Note: the PDK is modified. The flow below ran on IHP SG13G2 with a modified .lib file, in which the cells' delays, pin capacitances and power were randomly rescaled. The results are therefore not those of the original IHP SG13G2. The other PDK files (.lef, .gds, wire RC) are unchanged.

===== src/rtl/demux_stream.sv =====
// demux_stream: 1-to-NOUT registered stream demultiplexer.
//
// One valid/ready input stream carries a destination index with each beat.
// The beat is written into a one-entry holding register on that output
// channel. Each channel has its own valid/ready handshake. A channel can be
// drained and refilled in the same cycle, so a channel with a consumer that
// is always ready runs at one beat per cycle. A beat whose index has no
// channel behind it is consumed and dropped. The drop is flagged on err_sel
// and counted on err_cnt.
//
// Ports:
//   clk        rising-edge clock
//   rst_n      asynchronous active-low reset
//   in_valid   input beat present
//   in_ready   the beat can be taken this cycle (combinational)
//   in_sel     destination channel index
//   in_data    input payload
//   out_valid  bit i: channel i holds a beat
//   out_ready  bit i: consumer i takes the beat this cycle
//   out_data   channel i payload in bits [i*WIDTH +: WIDTH]
//   err_sel    one-cycle pulse after an out-of-range beat was dropped
//   err_cnt    saturating count of dropped beats
module demux_stream #(
    parameter int WIDTH = 8,
    parameter int SEL_W = 2,
    parameter int NOUT  = 4
) (
    input  logic                    clk,
    input  logic                    rst_n,
    input  logic                    in_valid,
    output logic                    in_ready,
    input  logic [SEL_W-1:0]        in_sel,
    input  logic [WIDTH-1:0]        in_data,
    output logic [NOUT-1:0]         out_valid,
    input  logic [NOUT-1:0]         out_ready,
    output logic [NOUT*WIDTH-1:0]   out_data,
    output logic                    err_sel,
    output logic [7:0]              err_cnt
);

    logic [NOUT-1:0]              valid_q, valid_d;
    logic [NOUT-1:0][WIDTH-1:0]   data_q,  data_d;
    logic                         err_sel_q, err_sel_d;
    logic [7:0]                   err_cnt_q, err_cnt_d;

    logic [NOUT-1:0] sel_hit;     // one-hot decode of in_sel
    logic [NOUT-1:0] ch_accept;   // channel is empty or is being drained now
    logic            in_range;
    logic            drop;

    always_comb begin
        sel_hit = '0;
        for (int i = 0; i < NOUT; i++) begin
            sel_hit[i] = (in_sel == SEL_W'(i));
        end
        ch_accept = ~valid_q | out_ready;
        in_range  = |sel_hit;
        // An index with no channel behind it is always accepted, so the
        // beat is consumed and dropped instead of stalling the stream.
        in_ready  = in_range ? |(sel_hit & ch_accept) : 1'b1;
        drop      = in_valid & ~in_range;
    end

    always_comb begin
        valid_d   = valid_q;
        data_d    = data_q;
        err_sel_d = drop;
        err_cnt_d = err_cnt_q;

        for (int i = 0; i < NOUT; i++) begin
            if (valid_q[i] && out_ready[i]) begin
                valid_d[i] = 1'b0;
            end
            // A refill takes priority over the drain above. This is how a
            // channel drains and refills in one cycle without a bubble.
            if (in_valid && sel_hit[i] && ch_accept[i]) begin
                valid_d[i] = 1'b1;
                data_d[i]  = in_data;
            end
        end

        if (drop && (err_cnt_q != 8'hFF)) begin
            err_cnt_d = err_cnt_q + 8'd1;
        end
    end

    always_ff @(posedge clk or negedge rst_n) begin
        if (!rst_n) begin
            valid_q   <= '0;
            data_q    <= '0;
            err_sel_q <= 1'b0;
            err_cnt_q <= 8'd0;
        end else begin
            valid_q   <= valid_d;
            data_q    <= data_d;
            err_sel_q <= err_sel_d;
            err_cnt_q <= err_cnt_d;
        end
    end

    assign out_valid = valid_q;
    assign out_data  = data_q;
    assign err_sel   = err_sel_q;
    assign err_cnt   = err_cnt_q;

endmodule


===== config.mk =====
export PLATFORM = ihp-sg13g2
export DESIGN_NAME = demux_stream
export DESIGN_NICKNAME = d
export VERILOG_FILES = /design/src/rtl/demux_stream.sv
export SDC_FILE = /design/constraint.sdc
export NUM_CORES = 1
export LEC_CHECK = 0
export BUFFER_PORTS_ARGS = -buffer_cell sg13g2_buf_1
export CORE_UTILIZATION = 43
export DETAILED_ROUTE_END_ITERATION = 12
export GPL_ROUTABILITY_DRIVEN = 0
export GPL_TIMING_DRIVEN = 0
export LIB_FILES = /design/modified/sg13g2_stdcell_typ_1p20V_25C.lib
export PLACE_DENSITY = 0.73
export SLEW_MARGIN = 5
export SYNTH_ARGS = -nofsm -noshare
export SYNTH_HDL_FRONTEND = slang
export SYNTH_SLANG_ARGS = --single-unit

===== constraint.sdc =====
create_clock -name clk -period 1.4 [get_ports clk]
set_input_delay 0.28 -clock clk [delete_from_list [all_inputs] [get_ports clk]]
set_output_delay 0.28 -clock clk [all_outputs]
set_load 0.02 [all_outputs]

===== ihp-sg13g2_excerpts/config.mk =====
# Excerpt of ihp-sg13g2/config.mk
# A value set with ?= is a default, which the design's own settings replace.
export DONT_USE_CELLS += \
sg13g2_lgcp_1 \
sg13g2_sighold \
sg13g2_slgcp_1 \
sg13g2_dfrbp_2
export MIN_ROUTING_LAYER    ?= Metal2
export MAX_ROUTING_LAYER    ?= Metal5

===== ihp-sg13g2_excerpts/tech.lef =====
# Excerpt of ihp-sg13g2/lef/sg13g2_tech.lef
LAYER Metal1
  TYPE ROUTING ;
  DIRECTION HORIZONTAL ;
  PITCH 0.42 ;
  WIDTH 0.16 ;
END Metal1
LAYER Metal2
  TYPE ROUTING ;
  DIRECTION VERTICAL ;
  PITCH 0.48 ;
  WIDTH 0.20 ;
END Metal2
LAYER Metal3
  TYPE ROUTING ;
  DIRECTION HORIZONTAL ;
  PITCH 0.42 ;
  WIDTH 0.20 ;
END Metal3
LAYER Metal4
  TYPE ROUTING ;
  DIRECTION VERTICAL ;
  PITCH 0.48 ;
  WIDTH 0.20 ;
END Metal4
LAYER Metal5
  TYPE ROUTING ;
  DIRECTION HORIZONTAL ;
  PITCH 0.42 ;
  WIDTH 0.20 ;
END Metal5
# Excerpt of ihp-sg13g2/lef/sg13g2_stdcell.lef
SITE CoreSite
  CLASS CORE ;
  SIZE 0.48 BY 3.78 ;
END CoreSite

===== ihp-sg13g2_excerpts/setRC.tcl =====
# Excerpt of ihp-sg13g2/setRC.tcl
# kohm/um and pF/um, for estimates until the routed wires are extracted.
set_layer_rc -layer Metal2 -resistance 2.53519E-03 -capacitance 1.69121E-04
set_layer_rc -layer Metal3 -resistance 1.54329E-03 -capacitance 1.82832E-04
set_layer_rc -layer Metal4 -resistance 6.31424E-04 -capacitance 1.66454E-04
set_layer_rc -layer Metal5 -resistance 6.84051E-04 -capacitance 8.57431E-05
set_wire_rc -signal -resistance 2.07259E-03 -capacitance 1.73072E-04
set_wire_rc -clock -resistance 2.48603E-03 -capacitance 1.44812E-04

===== ihp-sg13g2_excerpts/modified/cells.lib =====
/* modified .lib (not the original values) */
/* An excerpt, not the whole library; the values are the modified ones that the flow read. Cells:
   for some kinds of gate, the type with the most instances after synthesis of run 1. It also covers
   part of the worst setup path after synthesis of run 1. Some of that path's arcs have their delay
   table, with only the index points near the path's slews and loads. Further tables are examples,
   with their first few index points only. Everything else is left out. */
/* /design/modified/sg13g2_stdcell_typ_1p20V_25C.lib (modified) */
library (sg13g2_stdcell_typ_1p20V_25C) {
  delay_model : table_lookup;
  capacitive_load_unit (1,pf);
  leakage_power_unit : "1pW";
  time_unit : "1ns";
  voltage_unit : "1V";
  nom_voltage : 1.2;
  power_lut_template (POWER_7x7ds1) {
    variable_1 : input_transition_time;
    variable_2 : total_output_net_capacitance;
  }
  lu_table_template (TIMING_DELAY_7x7ds1) {
    variable_1 : input_net_transition;
    variable_2 : total_output_net_capacitance;
  }
  power_lut_template (passive_POWER_7x1ds1) {
    variable_1 : input_transition_time;
  }
  cell (sg13g2_and4_1) {
    area : 14.5152;
    cell_leakage_power : 144.314;
    pin (X) {
      direction : "output";
      function : "(A*B*C*D)";
      max_capacitance : 0.3;
      timing () {
        related_pin : "A";
        timing_sense : positive_unate;
        timing_type : combinational;
        cell_rise (TIMING_DELAY_7x7ds1) {
          index_1 ("0.0186, 0.0966, 0.174");
          index_2 ("0.001, 0.0234, 0.039");
          values ( \
            "0.114921, 0.198617, 0.24464", \
            "0.145299, 0.229687, 0.275629", \
            "0.170109, 0.255424, 0.301672" \
          );
        }
      }
    }
    pin (A) {
      direction : "input";
      capacitance : 0.00300961;
    }
    pin (B) {
      direction : "input";
      capacitance : 0.00316965;
    }
    pin (C) {
      direction : "input";
      capacitance : 0.00316381;
    }
    pin (D) {
      direction : "input";
      capacitance : 0.00317392;
    }
  }
  cell (sg13g2_buf_1) {
    area : 7.2576;
    cell_leakage_power : 150.031;
    pin (X) {
      direction : "output";
      function : "A";
      max_capacitance : 0.3;
      timing () {
        related_pin : "A";
        timing_sense : positive_unate;
        timing_type : combinational;
        cell_rise (TIMING_DELAY_7x7ds1) {
          index_1 ("0.0186, 0.0966");
          index_2 ("0.001, 0.0234");
          values ( \
            "0.0497009, 0.115315", \
            "0.0829743, 0.149228" \
          );
        }
      }
      internal_power () {
        related_pin : "A";
        rise_power (POWER_7x7ds1) {
          index_1 ("0.0186, 0.0966, 0.174");
          index_2 ("0.001, 0.0234");
          values ( \
            "0.00548584, 0.00587944", \
            "0.00522533, 0.00554795", \
            "0.0052618, 0.00549847" \
          );
        }
      }
    }
    pin (A) {
      direction : "input";
      capacitance : 0.00276134;
    }
  }
  cell (sg13g2_dfrbpq_1) {
    area : 48.9888;
    cell_leakage_power : 668.776;
    pin (Q) {
      direction : "output";
      function : "IQ";
      max_capacitance : 0.3;
      timing () {
        related_pin : "CLK";
        timing_sense : non_unate;
        timing_type : rising_edge;
        cell_rise (TIMING_DELAY_7x7ds1) {
          index_1 ("0.0186, 0.0966");
          index_2 ("0.001, 0.0234, 0.039");
          values ( \
            "0.153186, 0.217125, 0.259575", \
            "0.190005, 0.254508, 0.297071" \
          );
        }
      }
    }
    pin (CLK) {
      direction : "input";
      capacitance : 0.00337901;
      internal_power () {
        rise_power (passive_POWER_7x1ds1) {
          index_1 ("0.0186, 0.0966, 0.174");
          values ( \
            "0.017233, 0.0166304, 0.0166716" \
          );
        }
      }
    }
    pin (D) {
      direction : "input";
      capacitance : 0.00173194;
    }
    pin (RESET_B) {
      direction : "input";
      capacitance : 0.00620573;
    }
    ff (IQ,IQN) {
      clear : "RESET_B'";
      clocked_on : "CLK";
      next_state : "D";
    }
  }
  cell (sg13g2_inv_1) {
    area : 5.4432;
    cell_leakage_power : 56.0728;
    pin (Y) {
      direction : "output";
      function : "!(A)";
      max_capacitance : 0.3;
      timing () {
        related_pin : "A";
        timing_sense : negative_unate;
        timing_type : combinational;
        cell_rise (TIMING_DELAY_7x7ds1) {
          index_1 ("0.0186, 0.0966, 0.174");
          index_2 ("0.001, 0.0234");
          values ( \
            "0.0191252, 0.0789541", \
            "0.0370451, 0.118462", \
            "0.0459971, 0.149758" \
          );
        }
      }
    }
    pin (A) {
      direction : "input";
      capacitance : 0.00430117;
    }
  }
  cell (sg13g2_mux2_1) {
    area : 18.144;
    cell_leakage_power : 201.998;
    pin (X) {
      direction : "output";
      function : "(!S*A0)+(S*A1)";
      max_capacitance : 0.3;
      internal_power () {
        related_pin : "S";
        rise_power (POWER_7x7ds1) {
          index_1 ("0.0186, 0.0966, 0.174");
          index_2 ("0.001, 0.0234, 0.039");
          values ( \
            "0.0120721, 0.0125783, 0.0126149", \
            "0.0119506, 0.0124312, 0.0125088", \
            "0.0119091, 0.0122955, 0.0123774" \
          );
        }
      }
    }
    pin (A0) {
      direction : "input";
      capacitance : 0.00280836;
    }
    pin (A1) {
      direction : "input";
      capacitance : 0.00291346;
    }
    pin (S) {
      direction : "input";
      capacitance : 0.00510081;
    }
  }
  cell (sg13g2_mux4_1) {
    area : 38.1024;
    pin (X) {
      direction : "output";
      function : "(A0*(!S0*!S1))+(A1*(S0*!S1))+(A2*(!S0*S1))+(A3*(S0*S1))";
      max_capacitance : 0.3;
      timing () {
        related_pin : "A0";
        timing_sense : positive_unate;
        timing_type : combinational;
        cell_fall (TIMING_DELAY_7x7ds1) {
          index_1 ("0.0186, 0.0966");
          index_2 ("0.001, 0.0234");
          values ( \
            "0.142495, 0.212884", \
            "0.170878, 0.241611" \
          );
        }
      }
    }
    pin (A0) {
      direction : "input";
      capacitance : 0.00281022;
    }
    pin (A1) {
      direction : "input";
      capacitance : 0.00278734;
    }
    pin (A2) {
      direction : "input";
      capacitance : 0.00280886;
    }
    pin (A3) {
      direction : "input";
      capacitance : 0.00287124;
    }
    pin (S0) {
      direction : "input";
      capacitance : 0.00833127;
    }
    pin (S1) {
      direction : "input";
      capacitance : 0.00506823;
    }
  }
  cell (sg13g2_nand2_1) {
    area : 7.2576;
    cell_leakage_power : 112.119;
    pin (Y) {
      direction : "output";
      function : "!(A*B)";
      max_capacitance : 0.3;
    }
    pin (A) {
      direction : "input";
      capacitance : 0.00288593;
    }
    pin (B) {
      direction : "input";
      capacitance : 0.00297812;
    }
  }
  cell (sg13g2_nand2b_2) {
    area : 14.5152;
    pin (Y) {
      direction : "output";
      function : "!(!A_N*B)";
      max_capacitance : 0.6;
      timing () {
        related_pin : "A_N";
        timing_sense : positive_unate;
        timing_type : combinational;
        cell_fall (TIMING_DELAY_7x7ds1) {
          index_1 ("0.0186, 0.0966, 0.174");
          index_2 ("0.001, 0.0468");
          values ( \
            "0.12632, 0.28235", \
            "0.18358, 0.339946", \
            "0.222809, 0.381099" \
          );
        }
      }
    }
    pin (A_N) {
      direction : "input";
      capacitance : 0.00219968;
    }
    pin (B) {
      direction : "input";
      capacitance : 0.00561566;
    }
  }
  cell (sg13g2_nor2b_2) {
    area : 12.7008;
    cell_leakage_power : 260.647;
    pin (Y) {
      direction : "output";
      function : "!(A+!B_N)";
      max_capacitance : 0.6;
      timing () {
        related_pin : "A";
        timing_sense : negative_unate;
        timing_type : combinational;
        cell_rise (TIMING_DELAY_7x7ds1) {
          index_1 ("0.0186, 0.0966, 0.174");
          index_2 ("0.001, 0.0468");
          values ( \
            "0.0344085, 0.186948", \
            "0.0574619, 0.226512", \
            "0.0691076, 0.264121" \
          );
        }
      }
    }
    pin (A) {
      direction : "input";
      capacitance : 0.00754329;
    }
    pin (B_N) {
      direction : "input";
      capacitance : 0.00356503;
    }
  }
  cell (sg13g2_o21ai_1) {
    area : 9.072;
    cell_leakage_power : 136.771;
    pin (Y) {
      direction : "output";
      function : "!((A1+A2)*B1)";
      max_capacitance : 0.3;
      timing () {
        related_pin : "A1";
        timing_sense : negative_unate;
        timing_type : combinational;
        cell_rise (TIMING_DELAY_7x7ds1) {
          index_1 ("0.0186, 0.0966, 0.174");
          index_2 ("0.001, 0.0234");
          values ( \
            "0.0561469, 0.187847", \
            "0.0800926, 0.215067", \
            "0.0956626, 0.238363" \
          );
        }
      }
    }
    pin (A1) {
      direction : "input";
      capacitance : 0.00374242;
    }
    pin (A2) {
      direction : "input";
      capacitance : 0.00370807;
    }
    pin (B1) {
      direction : "input";
      capacitance : 0.00356269;
    }
  }
  cell (sg13g2_tielo) {
    area : 7.2576;
    cell_leakage_power : 60.1619;
    pin (L_LO) {
      direction : "output";
      function : "0";
    }
  }
}

(results with the modified .lib)
## Yosys cells after proc, flatten, opt, wreduce, memory -nomap -nowiden

Index checks and enable logic that the tools add are counted.

| word-level totals | value |
|---|---|
| register bits | 45 |
| logic and storage cells | 49 |

| cells by class | value |
|---|---|
| $add $sub $neg | 1 |
| eq/ne operators | 4 |
| mux-type cells | 9 |
| bitwise gates (word level) | 5 |
| reduce and logical (&&, ||, !) cells | 20 |

Operator list:

| operator | number |
|---|---|
| 1-bit logical AND | 13 |
| 1-bit 2-to-1 mux | 9 |
| 8-bit by 1-bit adder with 8-bit output, second input constant | 1 |
| 8-bit inequality test, second input constant | 1 |
| 2-bit nonzero test | 4 |
| 4-bit OR reduction | 2 |
| 4-bit AND | 1 |
| 2-bit == test, second input constant | 2 |
| 4-bit inverter | 1 |
| 4-bit bitwise OR | 1 |
| 2-bit by 1-bit == test with 1-bit output, second input constant | 1 |
| 2-bit zero test | 1 |
| 1-bit AND | 1 |
| 1-bit inverter | 1 |

## Logic depth before layout (Yosys ltp)

Gate-level depths: netlist of run 1.

| depth | value |
|---|---|
| depth in word-level cells | 5 |
| mapped depth | 4 |
| depth with buffers taken out | 3 |

## Worst setup path after synthesis of run 1

Ideal clock, no wire load.

| path | value |
|---|---|
| path kind | input port to output port |
| start | input port out_ready[0] |
| end | output port in_ready |
| arrival | 0.658 ns |
| data required time | 1.120 ns |
| setup slack | 0.462 ns |
| stages | 2 |
| path buffers | 0 |
| cells stage by stage | nand2b_2 -> mux4_1 |

| between the ends | value |
|---|---|
| word-level cells in the longest chain between the ends | 4 |

Ends and longest elaborated chain:

| what | line | text |
|---|---|---|
| start: declaration | 35 | `input logic [NOUT-1:0] out_ready,` |
| 4-bit bitwise OR | 56 | `ch_accept = ~valid_q \| out_ready;` |
| 4-bit AND | 60 | `in_ready = in_range ? \|(sel_hit & ch_accept) : 1'b1;` |
| 4-bit OR reduction | 60 |  |
| 1-bit 2-to-1 mux | 60 |  |
| end: declaration | 31 | `output logic in_ready,` |

No other way between the ends.

## Worst setup path in the final report of run 1

| path | value |
|---|---|
| start | register valid_q[2] (netlist: out_valid[2]) |
| end | output port in_ready |

| between the ends | value |
|---|---|
| word-level cells in the longest chain between the ends | 5 |

Ends and longest elaborated chain:

| what | line | text |
|---|---|---|
| start: declaration | 41 | `logic [NOUT-1:0] valid_q, valid_d;` |
| start signal: assignment | 94 | `valid_q <= valid_d;` |
| 4-bit inverter | 56 |  |
| 4-bit bitwise OR | 56 |  |
| 4-bit AND | 60 |  |
| 4-bit OR reduction | 60 |  |
| 1-bit 2-to-1 mux | 60 |  |

No other way between the ends.

## Cells and area after synthesis of run 1, for the excerpt's cell types

Cells by type:

| cell | number | total area (um^2) |
|---|---|---|
| dfrbpq_1 | 36 | 1763.6 |
| mux2_1 | 32 | 580.6 |
| buf_1 | 9 | 65.3 |
| nand2_1 | 4 | 29.0 |
| nand2b_2 | 3 | 43.5 |
| and4_1 | 2 | 29.0 |
| o21ai_1 | 2 | 18.1 |
| mux4_1 | 1 | 38.1 |
| nor2b_2 | 1 | 12.7 |
| tielo | 1 | 7.3 |
| inv_1 | 1 | 5.4 |
| other types (4) | 8 | 137.9 |
| total | 100 | 2730.7 |

## Slew, load and delay along the worst setup path after synthesis of run 1

Ideal clock, no wire load.

| launch | value |
|---|---|
| path kind | input port to output port |
| input arrival | 0.2800 ns |

Arc by arc:

| cell | timing arc | edge in and out | slew at the input (ns) | output load (pF) | arc delay (ns) | arrival at the output (ns) |
|---|---|---|---|---|---|---|
| nand2b_2 | A_N to Y | fall to fall | 0.0000 | 0.0116 | 0.1489 | 0.4289 |
| mux4_1 | A0 to X | fall to fall | 0.0929 | 0.0200 | 0.2295 | 0.6585 |

| at the end point | value |
|---|---|
| arrival | 0.6585 ns |
| data required time | 1.1200 ns |
| setup slack | 0.4615 ns |

(results with the modified .lib)
==> results of run 1 <==
==> registers in the layout, summed over array words and instances, names as in the netlist <==
name,cells
out_data,32
out_valid,4
==> worst max-delay path, cell delays in order (launching register included) <==
cell,delay (ns)
dfrbpq_1,0.20
nand2b_1,0.16
mux4_1,0.19
buf_1,0.12
==> cells in the final DEF (no fill, tap or decap), types with 2 or more instances in the layout <==
master    instances
and4_1            2
nand2_1           4
buf_8             4
tielo             9
nand2b_2          3
buf_1            69
buf_4             9
and3_1            2
buf_2             4
dfrbpq_1         36
o21ai_1           2
mux2_1           32
==> worst min-delay path by stage <==
stage | from | end | slack [ns]
after detailed placement | out_data[28] | out_data[28] | 0.29
after global placement | out_data[2] | out_data[2] | 0.29
after floorplan | out_data[0] | out_data[0] | 0.34
after CTS | in_data[0] | out_data[8] | 0.25
after global routing | in_data[6] | out_data[22] | 0.24
final | in_data[0] | out_data[8] | 0.26
==> cell families after synthesis <==
group,count (synthesis),share of synthesized area
simple gates,14,0.0578
mux,33,0.227
buf+inv,14,0.0605
flops,36,0.646
compound gates,2,0.00664
other cells,1,0.00266
==> area by class of cell <==
class,count,area (sq um)
tie cells,9,65.3
clock buffers,13,167
flip-flops and latches,36,1760
repair buffers,60,435
fillers,321,2600
inverters,1,5.44
plain buffers,13,160
multi-input cells,49,795
==> metrics by stage <==
step / setup TNS (ns) / instances / area [sq um] / util
detailed placement: 0 / 168 / 3220 / 0.538
global route: 0 / 181 / 3390 / 0.566
floorplan: 0 / 108 / 2790 / -
global placement: -2.88 / 161 / 3170 / 0.530
CTS: 0 / 181 / 3390 / 0.566
finish: 0 / 181 / 3390 / 0.566
==> report_power, final <==
part / switching (mW) / total [mW] / internal, mW
logic: 0.254 / 0.474 / 0.220
clock network: 0.260 / 0.538 / 0.278
registers: 0.0662 / 2.60 / 2.54
==> routing by layer <==
metal   vias up  wire length [um]  global-route usage
Metal5        -                 0                   0
Metal4        0                18                   0
Metal3        5              2550              0.0935
Metal2      451              2600               0.141
Metal1      519                 -                   -
==> impl_metrics.env, run 1 <==
export IMPL_cp_required_ns=1.12
export IMPL_postRouteWirelength_mm=5.17
export IMPL_cts_inserted_buffers=9
export IMPL_detail_route_vias_per_cell=5.39
export IMPL_arrival_ns=0.90
export IMPL_max_freq_mhz=851
export IMPL_setup_violations_final=0
export IMPL_synth_seq_cells=36
export IMPL_p_leak_nw=198
export IMPL_synth_top_cells_by_area="dfrbpq_1, mux2_1, buf_8"
export IMPL_critPathLaunchType="flip-flop"
export IMPL_std_cell_rows=20
export IMPL_ys_flop_type="dfrbpq_1"
export IMPL_yosysSeqAreaShare=0.646
export IMPL_drive_above_1_share=0.116
export IMPL_global_route_usage_sum=0.0573
export IMPL_synthesis_area_sq_um=2730
export IMPL_tightestPinTransition_ns=0.266
export IMPL_fanout_violations=0
export IMPL_totalPowerFinal_mw=3.62
export IMPL_dr_total_vias=975
export IMPL_finalMaxSlewViolations=0
export IMPL_final_hold_worst_slack_ns=0.258
export IMPL_hpwlAfterDp_mm=4.15
export IMPL_clock_sink_count=36
export IMPL_drt_pass1_iter_count=4
export IMPL_timing_critical_path_to="in_ready"
export IMPL_crit_path_max_fanout=3
export IMPL_post_syn_instances=100
export IMPL_post_route_drc_count=0
export IMPL_first_pass_grt_wire_length_mm=7.55
export IMPL_vias_in_the_first_global_route=1050
export IMPL_rsz0062_at_grt="false"
export IMPL_ctsHtreeMaxLevel=3
export IMPL_clock_slew_seen_by_the_registers_of_the_worst_setup_and_hold_paths_ns=0.04
export IMPL_timing_hold_violations_final=0
export IMPL_num_io_pins=63
export IMPL_place_ws_ns=0.293
export IMPL_core_area_sq_um=5990
export IMPL_synth_avg_cell_area_sq_um=27.3
export IMPL_max_vdd_ir_drop_uv=3230
export IMPL_synth_distinct_cells=15
export IMPL_die_w_um=115
export IMPL_syn2layout_area_growth_pct=24.2
export IMPL_cts_tree="built"
export IMPL_synth_commonest_cells="dfrbpq_1, mux2_1, buf_1"
export IMPL_timing_rr_start="out_valid[1]"
export IMPL_initial_core_util=0.456
export IMPL_drv_max_cap_violation_count=0
export IMPL_drt_wirelength_per_cell_um=28.6
export IMPL_finish_net_count=196
export IMPL_layout_setup_ws_ns=0.224
export IMPL_endpoint_kind="output pin"
export IMPL_die_area_sq_um=13200
export IMPL_die_y_um=115
export IMPL_antennaDiodeCount=0
export IMPL_global_route_overflow_total=0
export IMPL_finClkSkew_ns=0.00207
export IMPL_post_cts_setup_buffer_count=0
export IMPL_slew_headroom=0.894
export IMPL_r2r_setup_slack_ns=0.57
export IMPL_worst_r2r_path_depth=4
export IMPL_cts_root_buffer="buf_4"
export IMPL_detail_route_antenna_nets=0
export IMPL_post_layout_min_period_ns=1.18
export IMPL_post_synth_top_count_cell="dfrbpq_1"
export IMPL_cellPowerDensity_nw_per_um2=1070
export IMPL_post_cts_resized_instances=0
export IMPL_regToRegEndpoint="out_data[12]"
export IMPL_nWellTaps=0
export IMPL_crit_start="out_valid[2]"
export IMPL_setup_worst_path_class="reg2out"
export IMPL_clock_path_buffers=2
export IMPL_antenna_found_initial=0
export IMPL_period_share=0.840
export IMPL_grt_max_degree=9
export IMPL_worstHoldPathType="in2reg"
export IMPL_synth_top_cell_area_share=0.646
export IMPL_run_status="finished clean"
export IMPL_yosys_area_top_type="dfrbpq_1"
export IMPL_clk_insertion_delay_late_ns=0.23
export IMPL_port_buffer_count=53
export IMPL_drt_iter0_drc=38
export IMPL_cts_hold_buf=0
export IMPL_ys_warn_count=1
export IMPL_worst_hold_stages=2
Power figures use the tool's default switching activity.
==> run 2: changes to the inputs <==
Clock period 1.4 ns to 1.1 ns, I/O delays scaled along.
(results with the modified .lib)
==> impl_metrics.env, run 2 (synthesized netlist as in run 1, its figures left out) <==
export IMPL_clock_slew_seen_by_the_registers_of_the_worst_setup_and_hold_paths_ns=0.04
export IMPL_std_cell_rows=20
export IMPL_endpoint_kind="output pin"
export IMPL_place_detailed_instances=168
export IMPL_crit_path_max_fanout=2
export IMPL_layout_cells_most_common="buf_1"
export IMPL_num_fill_cells=317
export IMPL_finClkSkew_ns=0.00209
export IMPL_critPathTopFamily="flip-flops"
export IMPL_first_pass_grt_wire_length_mm=7.54
export IMPL_list_of_cells_traversed_by_the_critical_path="nand2b_1, mux4_1, buf_2"
export IMPL_fanout_violations=0
export IMPL_cts_hold_buf=0
export IMPL_rsz0062_at_grt="true"
export IMPL_metal4_wl_post_dr_um=18
export IMPL_post_route_drc_count=0
export IMPL_critical_path_max_stage_delay_ns=0.20
export IMPL_wl_metal3_mm=2.56
export IMPL_setup_worst_path_class="reg2out"
export IMPL_tightestPinTransition_ns=0.266
export IMPL_finish_net_count=198
export IMPL_drt_iter0_drc=40
export IMPL_num_io_pins=63
export IMPL_dr_total_vias=986
export IMPL_max_vdd_ir_drop_uv=4100
export IMPL_final_cell_mix="buf_1, dfrbpq_1, mux2_1"
export IMPL_post_layout_min_period_ns=1.07
export IMPL_cellPowerDensity_nw_per_um2=1350
export IMPL_clock_path_buffers=2
export IMPL_die_w_um=115
export IMPL_antenna_found_initial=0
export IMPL_critPathLaunchType="flip-flop"
export IMPL_totalPowerFinal_mw=4.61
export IMPL_port_buffer_count=53
export IMPL_ctsHtreeMaxLevel=3
export IMPL_global_route_usage_sum=0.0572
export IMPL_cts_inserted_buffers=9
export IMPL_placed_cell_area_sq_um=3220
export IMPL_vias_in_the_first_global_route=1048
export IMPL_timing_hold_violations_final=0
export IMPL_timing_critical_path_slowest_stage_cell="dfrbpq_2"
export IMPL_drt_pass1_iter_count=4
export IMPL_layout_setup_ws_ns=0.0315
export IMPL_detail_route_vias_per_cell=5.39
export IMPL_postRouteWirelength_mm=5.19
export IMPL_drv_max_cap_violation_count=0
export IMPL_final_instance_count_without_filler_cells=183
export IMPL_path_buf_inv=1
export IMPL_finish_instance_area_sq_um=3410
export IMPL_run_status="finished clean"
export IMPL_detail_route_antenna_nets=0
export IMPL_period_share=0.971
export IMPL_drt_wirelength_per_cell_um=28.3
export IMPL_max_freq_mhz=936
export IMPL_largest_reg_flops=32
export IMPL_nWellTaps=0
export IMPL_core_area_sq_um=5990
export IMPL_setup_violations_final=0
export IMPL_grt_max_degree=9
export IMPL_slew_headroom=0.894
export IMPL_cts_root_buffer="buf_4"
export IMPL_cts_tree="built"
export IMPL_setup_tns_ns=0
export IMPL_syn2layout_area_growth_pct=24.9
export IMPL_clk_insertion_delay_late_ns=0.23
export IMPL_die_area_sq_um=13200
export IMPL_global_route_overflow_total=0
export IMPL_finalMaxSlewViolations=0
export IMPL_place_ws_ns=0.0712
export IMPL_cp_required_ns=0.88
export IMPL_hpwlAfterDp_mm=4.15
export IMPL_clock_sink_count=36
export IMPL_p_leak_nw=198
export IMPL_antennaDiodeCount=0
export IMPL_arrival_ns=0.85
export IMPL_die_y_um=115
export IMPL_wirelength_metal2_mm=2.61
export IMPL_initial_core_util=0.456
export IMPL_drive_above_1_share=0.126
export IMPL_worstHoldPathType="in2reg"
[run 2: changes by cell type in the layout (fill, tap and decap cells not counted), sizes merged]
| cell | previous run | this run |
|---|---|---|
| buf | 86 | 88 |
[run 2: worst paths after layout]
path / slack [ns] / end / startpoint / cells past startpoint
max in group asynchronous: 0.46 / out_data[25] / rst_n / 3
min in group asynchronous: 0.35 / out_data[28] / rst_n / 2
worst max-delay path: 0.03 / in_ready / out_valid[2] / 3
worst max register to register: 0.15 / out_data[17] / out_valid[2] / 6
worst min-delay path: 0.20 / out_data[8] / in_data[0] / 2
worst min register to register: 0.30 / out_data[9] / out_data[9] / 1
[run 2: final cells by class]
cell class / count / area [sq um] / share of cell area
Buffer: 13 / 160 / 0.0468
Clock buffer: 13 / 167 / 0.0490
Inverter: 1 / 5.44 / 0.00160
Multi-Input combinational cell: 49 / 795 / 0.233
Sequential cell: 36 / 1770 / 0.518
Tie cell: 9 / 65.3 / 0.0192
Timing Repair Buffer: 62 / 452 / 0.133
[run 2: repair_timing]
action                                  4_1_cts  5_1_grt
gates resized for setup                       1        1
endpoints found under the setup margin        1        1
setup buffers                                 1        1
[run 2: power breakdown]
group	total (mW)	switching [mW]	internal (mW)
Combinational	0.605	0.324	0.281
Sequential	3.32	0.0850	3.23
Clock	0.686	0.332	0.354
[run 2: per-stage QoR]
stage,hold slack [ns],utilization
after CTS,0.193,0.568
final,0.198,0.569
after detailed placement,0.294,0.538
after global placement,0.292,0.530
after global routing,0.185,0.569
after floorplan,0.295,-
[run 2: layer usage]
layer   track usage  share of wire  vias up
Metal1            -              -      524
Metal2        0.141           0.50      457
Metal5            0              0        -
Metal3       0.0929           0.49        5
Metal4            0         0.0035        0
